<file path="src/rtl/fir_pkg.sv">
// Shared constants for the down counter: default count width and control state encoding.
// Package only, no timing or flow control.
package fir_pkg;

  localparam int COUNT_W = 4;

  typedef enum logic [1:0] {
    ST_IDLE  = 2'd0,
    ST_COUNT = 2'd1,
    ST_DONE  = 2'd2
  } state_t;

endpackage

</file>
<file path="src/rtl/down_counter_if.sv">
// Control/status bundle of the down counter; master drives start/load_val/en and the counter returns op/busy/tc/done.
// Wires only, no latency; there is no backpressure, en is the only stall.
interface down_counter_if
  import fir_pkg::*;
#(
  parameter int WIDTH = COUNT_W
);

  logic             start;
  logic [WIDTH-1:0] load_val;
  logic             en;
  logic [WIDTH-1:0] op;
  logic             busy;
  logic             tc;
  logic             done;

  modport master (
    output start, load_val, en,
    input  op, busy, tc, done
  );

  modport slave (
    input  start, load_val, en,
    output op, busy, tc, done
  );

endinterface

</file>
<file path="src/rtl/down_counter_jk_ff.sv">
// JK flip-flop with asynchronous active-low clear; one bit of the counter's toggle chain.
// Q updates one clk edge after J/K; never stalls.
module jk_ff (
  input  logic clk,
  input  logic clr_n,
  input  logic j,
  input  logic k,
  output logic q
);

  always_ff @(posedge clk or negedge clr_n) begin
    if (!clr_n) begin
      q <= 1'b0;
    end else begin
      case ({j, k})
        2'b01:   q <= 1'b0;
        2'b10:   q <= 1'b1;
        2'b11:   q <= ~q;
        default: q <= q;
      endcase
    end
  end

endmodule

</file>
<file path="src/rtl/down_counter.sv">
// Loadable down counter (IDLE -> COUNT -> DONE); op loads one edge after an accepted start.
// en low freezes an active countdown; start is honoured only in IDLE.
module down_counter
  import fir_pkg::*;
#(
  parameter int WIDTH = COUNT_W
) (
  input  logic           clk,
  input  logic           rst_n,
  down_counter_if.slave  bus
);

  state_t           state;
  logic             busy_r;
  logic             done_r;
  logic [WIDTH-1:0] q;
  logic [WIDTH-1:0] j;
  logic [WIDTH-1:0] k;
  logic [WIDTH-1:0] lower_zero;
  logic             load;
  logic             cnt;
  logic             at_zero;

  assign at_zero = (q == '0);
  assign load    = (state == ST_IDLE) && bus.start;
  // Gating on at_zero keeps the chain from borrowing past zero.
  assign cnt     = (state == ST_COUNT) && bus.en && !at_zero;

  always_comb begin
    lower_zero    = '0;
    lower_zero[0] = 1'b1;
    for (int i = 1; i < WIDTH; i++) begin
      lower_zero[i] = lower_zero[i-1] & ~q[i-1];
    end
  end

  // A load forces J/K to set or clear each bit; counting uses J=K for toggle.
  always_comb begin
    j = '0;
    k = '0;
    for (int i = 0; i < WIDTH; i++) begin
      if (load) begin
        j[i] = bus.load_val[i];
        k[i] = ~bus.load_val[i];
      end else begin
        j[i] = cnt & lower_zero[i];
        k[i] = cnt & lower_zero[i];
      end
    end
  end

  for (genvar g = 0; g < WIDTH; g++) begin : g_bit
    jk_ff u_jk (
      .clk   (clk),
      .clr_n (rst_n),
      .j     (j[g]),
      .k     (k[g]),
      .q     (q[g])
    );
  end

  always_ff @(posedge clk or negedge rst_n) begin
    if (!rst_n) begin
      state  <= ST_IDLE;
      busy_r <= 1'b0;
      done_r <= 1'b0;
    end else begin
      case (state)
        ST_IDLE: begin
          if (bus.start) begin
            state  <= ST_COUNT;
            busy_r <= 1'b1;
          end
        end
        ST_COUNT: begin
          if (bus.en && at_zero) begin
            state  <= ST_DONE;
            busy_r <= 1'b0;
            done_r <= 1'b1;
          end
        end
        ST_DONE: begin
          state  <= ST_IDLE;
          done_r <= 1'b0;
        end
        default: begin
          state  <= ST_IDLE;
          busy_r <= 1'b0;
          done_r <= 1'b0;
        end
      endcase
    end
  end

  assign bus.op   = q;
  assign bus.busy = busy_r;
  assign bus.done = done_r;
  assign bus.tc   = busy_r && at_zero;

endmodule

</file>
<file path="src/flat_wrapper.sv">
// flat-port wrapper written by rule: the top's interface ports become plain ports
module down_counter_flat import fir_pkg::*;
#(
  parameter int WIDTH = COUNT_W
)
  (clk, rst_n, bus_start, bus_load_val, bus_en, bus_op, bus_busy, bus_tc, bus_done);
  down_counter_if #(.WIDTH(WIDTH)) bus_i ();
  input  logic clk;
  input  logic rst_n;
  input wire logic [$bits(bus_i.start)-1:0] bus_start;
  input wire logic [$bits(bus_i.load_val)-1:0] bus_load_val;
  input wire logic [$bits(bus_i.en)-1:0] bus_en;
  output wire logic [$bits(bus_i.op)-1:0] bus_op;
  output wire logic [$bits(bus_i.busy)-1:0] bus_busy;
  output wire logic [$bits(bus_i.tc)-1:0] bus_tc;
  output wire logic [$bits(bus_i.done)-1:0] bus_done;
  assign bus_i.start = bus_start;
  assign bus_i.load_val = bus_load_val;
  assign bus_i.en = bus_en;
  assign bus_op = bus_i.op;
  assign bus_busy = bus_i.busy;
  assign bus_tc = bus_i.tc;
  assign bus_done = bus_i.done;
  down_counter #(.WIDTH(WIDTH)) u_core (.clk(clk), .rst_n(rst_n), .bus(bus_i));
endmodule
</file>
<file path="config.mk">
export PLATFORM = ihp-sg13g2
export DESIGN_NAME = down_counter_flat
export DESIGN_NICKNAME = d
export VERILOG_FILES = /design/src/rtl/fir_pkg.sv /design/src/rtl/down_counter_if.sv /design/src/rtl/down_counter_jk_ff.sv /design/src/rtl/down_counter.sv /design/src/flat_wrapper.sv
export SDC_FILE = /design/constraint.sdc
export NUM_CORES = 1
export LEC_CHECK = 0
export CAP_MARGIN = 20
export CELL_PAD_IN_SITES_DETAIL_PLACEMENT = 1
export CELL_PAD_IN_SITES_GLOBAL_PLACEMENT = 2
export CORE_AREA = 20 20 83 86
export CTS_CLUSTER_SIZE = 5
export DETAILED_ROUTE_END_ITERATION = 12
export DIE_AREA = 0 0 103 106
export DONT_BUFFER_PORTS = 1
export HOLD_SLACK_MARGIN = 0.02
export PLACE_DENSITY_LB_ADDON = 0.05
export SLEW_MARGIN = 25
export SYNTH_ARGS = -nofsm -noshare
export SYNTH_HDL_FRONTEND = slang
export SYNTH_SLANG_ARGS = --single-unit
export TNS_END_PERCENT = 1
</file>
<file path="constraint.sdc">
create_clock -name clk -period 1.1 [get_ports clk]
set_clock_uncertainty 0.15 [all_clocks]
set_input_delay 0 -clock clk [delete_from_list [all_inputs] [get_ports clk]]
set_output_delay 0 -clock clk [all_outputs]
set_load 0.05 [all_outputs]
</file>
; Word-level counts from Yosys, hierarchy flattened
; Index checks and enable logic that the tools add are counted.
[word_totals]
reg_bits = 8
output_inout_bits = 7
wordCells = 73
[classes]
n_eq_ne = 16
n_mux = 20
bitwise = 15
reduce_logical = 15
[ops]
columns = cell, count
row1 = $eq A2 B2 Y1 const B, 9
row2 = $pmux W1 S3, 5
row3 = $reduce_bool A3 Y1, 4
row4 = $mux W1, 11
row5 = $eq A2 B1 Y1 const B, 5
row6 = $not A1 Y1, 10
row7 = $and A1 B1 Y1, 5
row8 = $logic_and A1 B1 Y1, 5
row9 = $logic_not A4 Y1, 1
row10 = $mux W2, 2
row11 = $ne A2 B2 Y1 const B, 2
row12 = $pmux W2 S2, 1
row13 = $reduce_and A2 Y1, 2
row14 = $reduce_and A3 Y1, 1
row15 = $logic_not A2 Y1, 1
row16 = $pmux W1 S2, 1
row17 = $logic_not A1 Y1, 1

; Depth between registers and ports, before layout
; Gate-level depths: netlist of run 1.
[logic_depth]
word_depth = 7
mapped_depth = 5

; Hierarchy
; From an unflattened synthesis of run 1, not the netlist that was laid out.
[hier_totals]
hier_cells = 49
hier_area_um2 = 809.2
[by_module_without_submodules]
columns = module, n_inst, cells_each, area_each_um2
row1 = down_counter, 1, 37, 518.9
row2 = jk_ff, 4, 3, 72.6

; Worst setup path before layout of run 1
; Ideal clock, no wire load.
[synth_timing]
path_type = reg-to-reg
start = reg u_core.state[0]
end = reg u_core.g_bit[2].u_jk.q
setup_ns = 0.127
t_arrival_ns = 0.638
required_time_ns = 0.823
path_slack_ns = 0.184
path_stages_with_launch = 6
path_buffers = 1
period_less_slack_ns = 0.916
cell_sequence = dfrbpq_1 nand3b_1 buf_4 nor4_2 a22oi_1 o21ai_1
[synth_between]
elab_chain_len = 7
word_cells_on_any_way = 13
classes_between = eq/ne: 4 / mux: 3 / bitwise: 1 / reduce/logical: 5
[synth_rtl]
columns = item, line
row1 = from (decl), down_counter.sv:13  ; state_t state;
row2 = from (signal assigned), down_counter.sv:64  ; state <= ST_IDLE;
row3 = from (signal assigned), down_counter.sv:71  ; state <= ST_COUNT;
row4 = from (signal assigned), down_counter.sv:77  ; state <= ST_DONE;
row5 = $eq A2 B1 Y1, down_counter.sv:27  ; assign cnt = (state == ST_COUNT) && bus.en && !at_zero;
row6 = $logic_and A1 B1 Y1 (2 in series), down_counter.sv:27
row7 = $and A1 B1 Y1, "down_counter.sv:46, down_counter.sv:47"
row8 = $mux W1, down_counter.sv:42  ; if (load) begin
row9 = $eq A2 B2 Y1 / $eq A2 B1 Y1 (equally long branches), down_counter_jk_ff.sv:15  ; case ({j, k})
row10 = $pmux W1 S3 / $reduce_bool A3 Y1 (equally long branches), --
row11 = to (signal assigned), down_counter_jk_ff.sv:18  ; 2'b11: q <= ~q;
row12 = to (signal assigned), down_counter_jk_ff.sv:19  ; default: q <= q;
row13 = to (decl), down_counter_jk_ff.sv:8  ; output logic q
; Several ways; a longest one is shown, not always the timed one.
; A chain may end at the register's enable or synchronous reset.

; Worst setup path in the final report of run 1
[layout_timing]
start = reg u_core.g_bit[0].u_jk.q
end = out bus_tc
[layout_between]
elab_chain_len = 2
[layout_rtl]
columns = item, line
row1 = from (decl), down_counter_jk_ff.sv:8
row2 = from (signal assigned), down_counter_jk_ff.sv:18
row3 = from (signal assigned), down_counter_jk_ff.sv:19
row4 = $logic_not A4 Y1, down_counter.sv:24  ; assign at_zero = (q == '0);
row5 = $logic_and A1 B1 Y1, down_counter.sv:98  ; assign bus.tc = busy_r && at_zero;
row6 = to (decl), flat_wrapper.sv:15  ; output wire logic [$bits(bus_i.tc)-1:0] bus_tc;
; No other way between the ends.

==> results of run 1 <==
cell usage in the layout, fill, tap and decap left out:
cell	instances
a21oi_1	1
nor2b_2	1
dlygate4sd3_1	7
nor4_2	2
buf_8	1
a22oi_1	2
nand3_1	2
or4_1	1
and2_1	1
nand3b_1	2
dfrbpq_1	8
nand2_1	6
buf_2	4
nand2b_1	2
nor2_1	5
nor2b_1	1
nor4_1	1
o21ai_1	6
nor3_1	1
buf_1	8
power by group:
group	switching (uW)	internal [uW]
Combinational	358	196
Sequential	99.6	566
Clock	58.9	53.8
how the worst min path moves through the flow:
stage                               start                      to  cells past startpoint
after global placement              rst_n         u_core.bus.done                      0
after CTS                 u_core.state[1]         u_core.state[0]                      1
after detailed placement            rst_n         u_core.bus.done                      0
after floorplan                     rst_n         u_core.bus.busy                      0
final                     u_core.state[1]         u_core.state[0]                      1
after global routing      bus_load_val[3]  u_core.g_bit[3].u_jk.q                      3
cell type report:
cell class	count	area share
multi-input combinational	34	0.350
timing repair buffer	17	0.214
clock buffer	3	0.0284
sequential	8	0.408
Yosys cell counts:
cell type  instances
nand3b_1           2
a22oi_1            2
buf_1              4
buf_4              1
nor2b_1            1
o21ai_1            6
nor4_2             2
nor2b_2            1
and2_1             1
nor2_1             5
dfrbpq_1           8
a21oi_1            1
or4_1              1
nor3_1             1
nor4_1             1
nand2b_1           2
nand2_1            6
nand3_1            2
sequential cells by signal, summed over array words and instances, names as in the netlist:
register             count
u_core.state             2
u_core.bus.done          1
u_core.bus.busy          1
u_core.g_bit.u_jk.q      4
cells by family after synthesis:
logic type             count (synthesis)  share of synthesized area
AND/OR/NAND/NOR                       25                      0.325
AO/OA/AOI/OAI                          9                      0.111
flip-flops                             8                      0.508
buffers and inverters                  5                     0.0565
layer usage:
metal   wire length (um)  track usage
Metal2               848       0.0625
Metal5                 0            0
Metal4                10            0
Metal3               905       0.0421
through the flow:
step	setup slack, ns	cells
finish	0.0745	62
global route	0.0137	62
CTS	0.0421	61
detailed placement	0.121	51
global placement	0.134	51
floorplan	0.184	47
timing repair:
| action | 4_1_cts | 5_1_grt |
|---|---|---|
| hold buffers | 7 | 0 |
| endpoints found under the hold margin | 16 | 0 |
| endpoints found under the setup margin | 0 | 1 |
| setup buffers | 0 | 1 |
worst reg2reg max path, stage by stage (launching register included):
cell and delay [ns]:
dfrbpq_1 0.26, nor4_2 0.22, buf_1 0.12, nand2_1 0.06, nand3b_1 0.06, o21ai_1 0.04
==> flow_metrics.env, run 1 <==
export IMPL_path_depth=3
export IMPL_gp_congestion=0.514
export IMPL_r2r_start="u_core.g_bit[0].u_jk.q"
export IMPL_yosysSeqAreaShare=0.508
export IMPL_synth_area_leaders="dfrbpq_1, o21ai_1, nand2_1"
export IMPL_vias=388
export IMPL_clk_latency_ns=0.15
export IMPL_syn_mean_instance_area_um2=16.4
export IMPL_ys_warn_count=1
export IMPL_hp_class="reg -> reg"
export IMPL_initial_core_util=0.204
export IMPL_period_needed_ns=1.03
export IMPL_hpwl_um=1420
export IMPL_grt_usage=0.0254
export IMPL_clockBufferDepth=2
export IMPL_worst_r2r_endpoint="u_core.bus.busy"
export IMPL_grt_max_degree=9
export IMPL_layout_drive_gt1_share=0.129
export IMPL_synth_cell_types=18
export IMPL_cts_sinks=8
export IMPL_cts_resized=0
export IMPL_worstPathArrival_ns=0.88
export IMPL_synth_top_area_frac=0.508
export IMPL_crit_end="bus_tc"
export IMPL_n_fill_cell=282
export IMPL_dr_pass1_iters=4
export IMPL_path_delay_family="simple AND/OR/NAND/NOR gates"
export IMPL_setup_viol=0
export IMPL_wl_per_cell_um=28.4
export IMPL_grt_overflow=0
export IMPL_cts_root_buf="buf_2"
export IMPL_die_h_um=106
export IMPL_ys_seq_elements=8
export IMPL_startpoint="u_core.g_bit[0].u_jk.q"
export IMPL_whs_ns=0.146
export IMPL_fmax_ghz=0.975
export IMPL_dr_first_iter_drc_count=19
export IMPL_insertedDiodeCount=0
export IMPL_multiInputGateArea_um2=336
export IMPL_syn2layout_area_growth_pct=24.5
export IMPL_r2r_cells=5
export IMPL_relSlewSlack=0.899
export IMPL_syn_num_nets=55
export IMPL_slowest_delay_ns=0.26
export IMPL_tns_ns=0
export IMPL_h_tree_depth=1
export IMPL_rsz0062_at_grt="no"
export IMPL_nWellTaps=0
export IMPL_worstPathCellList="nor4_2 -> and2_1 -> buf_8"
export IMPL_wl_um=1760
export IMPL_regArea_um2=392
export IMPL_final_area_um2=960
export IMPL_crit_required_ns=0.95
export IMPL_maxSlewViolCount=0
export IMPL_design_power_total_uw=1330
export IMPL_cts_made_buffers=3
export IMPL_dpl_cell_area_um2=811
export IMPL_vias_per_cell=6.26
export IMPL_path_max_fanout=8
export IMPL_netlist_instances=47
export IMPL_yosysTopAreaCell="dfrbpq_1"
export IMPL_rows=16
export IMPL_leakagePower_uw=0.176
export IMPL_outcome="completed"
export IMPL_utilization=0.254
export IMPL_final_nets=72
export IMPL_clk_transition_reported_paths_ns=0.05
export IMPL_drc=0
export IMPL_fp_dieW_um=103
export IMPL_tightestPinTransition_ns=0.253
export IMPL_ioPinCount=15
export IMPL_criticalPathCategory="reg -> out"
export IMPL_netlist_area_um2=771
export IMPL_dieArea_um2=10900
export IMPL_cap_violations=0
export IMPL_grt_pass1_wl_um=2800
export IMPL_critPathCaptureType="output port"
export IMPL_ir_drop_mv=5.25
export IMPL_power_density_nw_per_um2=1390
export IMPL_cts_tree="built"
export IMPL_crit_slowest_cell="dfrbpq_1"
export IMPL_reg2reg_slack_ns=0.08
export IMPL_grt_pass1_vias=425
export IMPL_core_area_um2=3770
export IMPL_antenna_found_initial=0
export IMPL_crit_buf_inv=1
export IMPL_io_buffers=0
export IMPL_ant_nets=0
export IMPL_drv_fanout=0
export IMPL_fin_crit_sh=0.932
export IMPL_finalHoldViolations=0
export IMPL_cp_start_kind="flip-flop"
Note: power is estimated with default switching activity, not from simulation.
==> run 2: changes to the inputs <==
==> constraint.sdc (replaced) <==
create_clock -name clk -period 1.2 [get_ports clk]
set_clock_uncertainty 0.15 [all_clocks]
set_input_delay 0 -clock clk [delete_from_list [all_inputs] [get_ports clk]]
set_output_delay 0 -clock clk [all_outputs]
set_load 0.05 [all_outputs]
==> run 2 against run 1 <==
Combinational power shrank 15%. Utilization is 0.29 points lower. Via count is 7.0% lower. Critical endpoint unchanged.
==> flow_metrics.env, run 2 (synthesis gave the netlist of run 1 again) <==
export IMPL_worstPathArrival_ns=0.91
export IMPL_min_from="u_core.bus.done"
export IMPL_regArea_um2=392
export IMPL_grt_overflow=0
export IMPL_cts_sinks=8
export IMPL_relSlewSlack=0.903
export IMPL_clk_transition_reported_paths_ns=0.04
export IMPL_final_cell_mix="buf_1, dfrbpq_1, dlygate4sd3_1"
export IMPL_wl_per_cell_um=28.4
export IMPL_largest_register_ffs=4
export IMPL_criticalPathCategory="reg -> out"
export IMPL_p_int_uw=725
export IMPL_sw_frac_of_total=0.394
export IMPL_dpl_cell_area_um2=786
export IMPL_fp_dieW_um=103
export IMPL_finalHoldViolations=0
export IMPL_period_needed_ns=1.06
export IMPL_grt_usage=0.0234
export IMPL_cts_made_buffers=3
export IMPL_cts_root_buf="buf_2"
export IMPL_layout_drive_gt1_share=0.113
export IMPL_ir_drop_mv=6.71
export IMPL_hp_class="reg -> reg"
export IMPL_startpoint="u_core.g_bit[0].u_jk.q"
export IMPL_ioPinCount=15
export IMPL_power_density_nw_per_um2=1260
export IMPL_final_common_cell="buf_1"
export IMPL_p_sw_uw=471
export IMPL_tightestPinTransition_ns=0.243
export IMPL_largest_register="u_core.g_bit.u_jk.q"
export IMPL_cts_tree="built"
export IMPL_leakagePower_uw=0.177
export IMPL_final_area_um2=949
export IMPL_setup_viol=0
export IMPL_whs_ns=0.142
export IMPL_cts_resized=0
export IMPL_nWellTaps=0
export IMPL_syn2layout_area_growth_pct=23.1
export IMPL_r2r_start="u_core.state[0]"
export IMPL_clk_latency_ns=0.15
export IMPL_grt_pass1_wl_um=2590
export IMPL_reg2reg_slack_ns=0.15
export IMPL_maxSlewViolCount=0
export IMPL_worstHoldPathCells=2
export IMPL_drv_fanout=0
export IMPL_core_area_um2=3770
export IMPL_fmax_ghz=0.945
export IMPL_cp_start_kind="flip-flop"
export IMPL_vias_per_cell=5.82
export IMPL_multiInputGateArea_um2=336
export IMPL_clockBufferDepth=2
export IMPL_fin_crit_sh=0.882
export IMPL_critPathCaptureType="output port"
export IMPL_hpwl_um=1430
export IMPL_power_frac_seq=0.518
export IMPL_tns_ns=0
export IMPL_io_buffers=0
export IMPL_drc=0
export IMPL_vias=361
export IMPL_antenna_found_initial=0
export IMPL_grt_pass1_vias=397
export IMPL_path_max_fanout=8
export IMPL_die_h_um=106
export IMPL_r2r_cells=6
export IMPL_final_nets=72
export IMPL_top_regs="u_core.g_bit.u_jk.q x4, u_core.state x2"
export IMPL_dr_first_iter_drc_count=20
export IMPL_pwr_share_comb=0.395
export IMPL_h_tree_depth=1
export IMPL_power_frac_clock=0.087
export IMPL_grt_max_degree=9
export IMPL_ant_nets=0
export IMPL_worst_r2r_endpoint="u_core.g_bit[0].u_jk.q"
export IMPL_crit_required_ns=1.05
export IMPL_initial_core_util=0.204
export IMPL_wl_um=1760
export IMPL_dr_pass1_iters=3
export IMPL_holdPathEnd="u_core.bus.done"
export IMPL_rows=16
export IMPL_rsz0062_at_grt="no"
export IMPL_insertedDiodeCount=0
export IMPL_dieArea_um2=10900
export IMPL_n_fill_cell=279
export IMPL_cap_violations=0
export IMPL_outcome="completed"
export IMPL_gp_congestion=0.513
[run 2: worst max path at each step]
stage                              to  slack (ns)  cells after the start
2_1_floorplan  u_core.g_bit[2].u_jk.q        0.28                      5
3_3_place_gp   u_core.g_bit[2].u_jk.q        0.14                      4
3_5_place_dp   u_core.g_bit[2].u_jk.q        0.06                      4
4_1_cts        u_core.g_bit[2].u_jk.q        0.04                      4
5_1_grt                        bus_tc        0.06                      2
6_report                       bus_tc        0.14                      2
[run 2: power by group through the flow]
stage	clock [uW]	sequential, uW	combinational, uW
2_1_floorplan	0	652	323
3_3_place_gp	0	619	443
3_5_place_dp	0	628	447
4_1_cts	108	623	467
5_1_grt	123	634	512
6_report	104	620	472
[run 2: what timing repair did]
action                                  in CTS  in global routing
setup buffers                                0                  2
endpoints found under the setup margin       0                  1
hold endpoints to repair                    16                  0
hold buffers                                 7                  0
[run 2: final cells by class]
| type | instances | share of cell area |
|---|---|---|
| Sequential cell | 8 | 0.413 |
| Timing Repair Buffer | 17 | 0.205 |
| Clock buffer | 3 | 0.0287 |
| Multi-Input combinational cell | 34 | 0.354 |
[run 2: through the flow]
| step | setup slack, ns | std cells | util | total power (uW) |
|---|---|---|---|---|
| floorplan | 0.284 | 47 | - | 975 |
| global placement | 0.138 | 50 | 0.208 | 1060 |
| detailed placement | 0.0625 | 50 | 0.208 | 1080 |
| CTS | 0.0358 | 60 | 0.246 | 1200 |
| global route | 0.0565 | 62 | 0.251 | 1270 |
| finish | 0.142 | 62 | 0.251 | 1200 |
[run 2: worst max-delay path, cell delays in order (launching register included)]
cell and delay, ns:
dfrbpq_1 0.26, nor4_2 0.23, and2_1 0.28
[run 2: routing by layer]
metal / wire, um / share of wire / vias to the layer above / GRT usage
Metal1: - / - / 199 / -
Metal2: 856 / 0.49 / 162 / 0.0533
Metal3: 905 / 0.51 / 0 / 0.0418
Metal4: 0 / 0 / 0 / 0
Metal5: 0 / 0 / - / 0
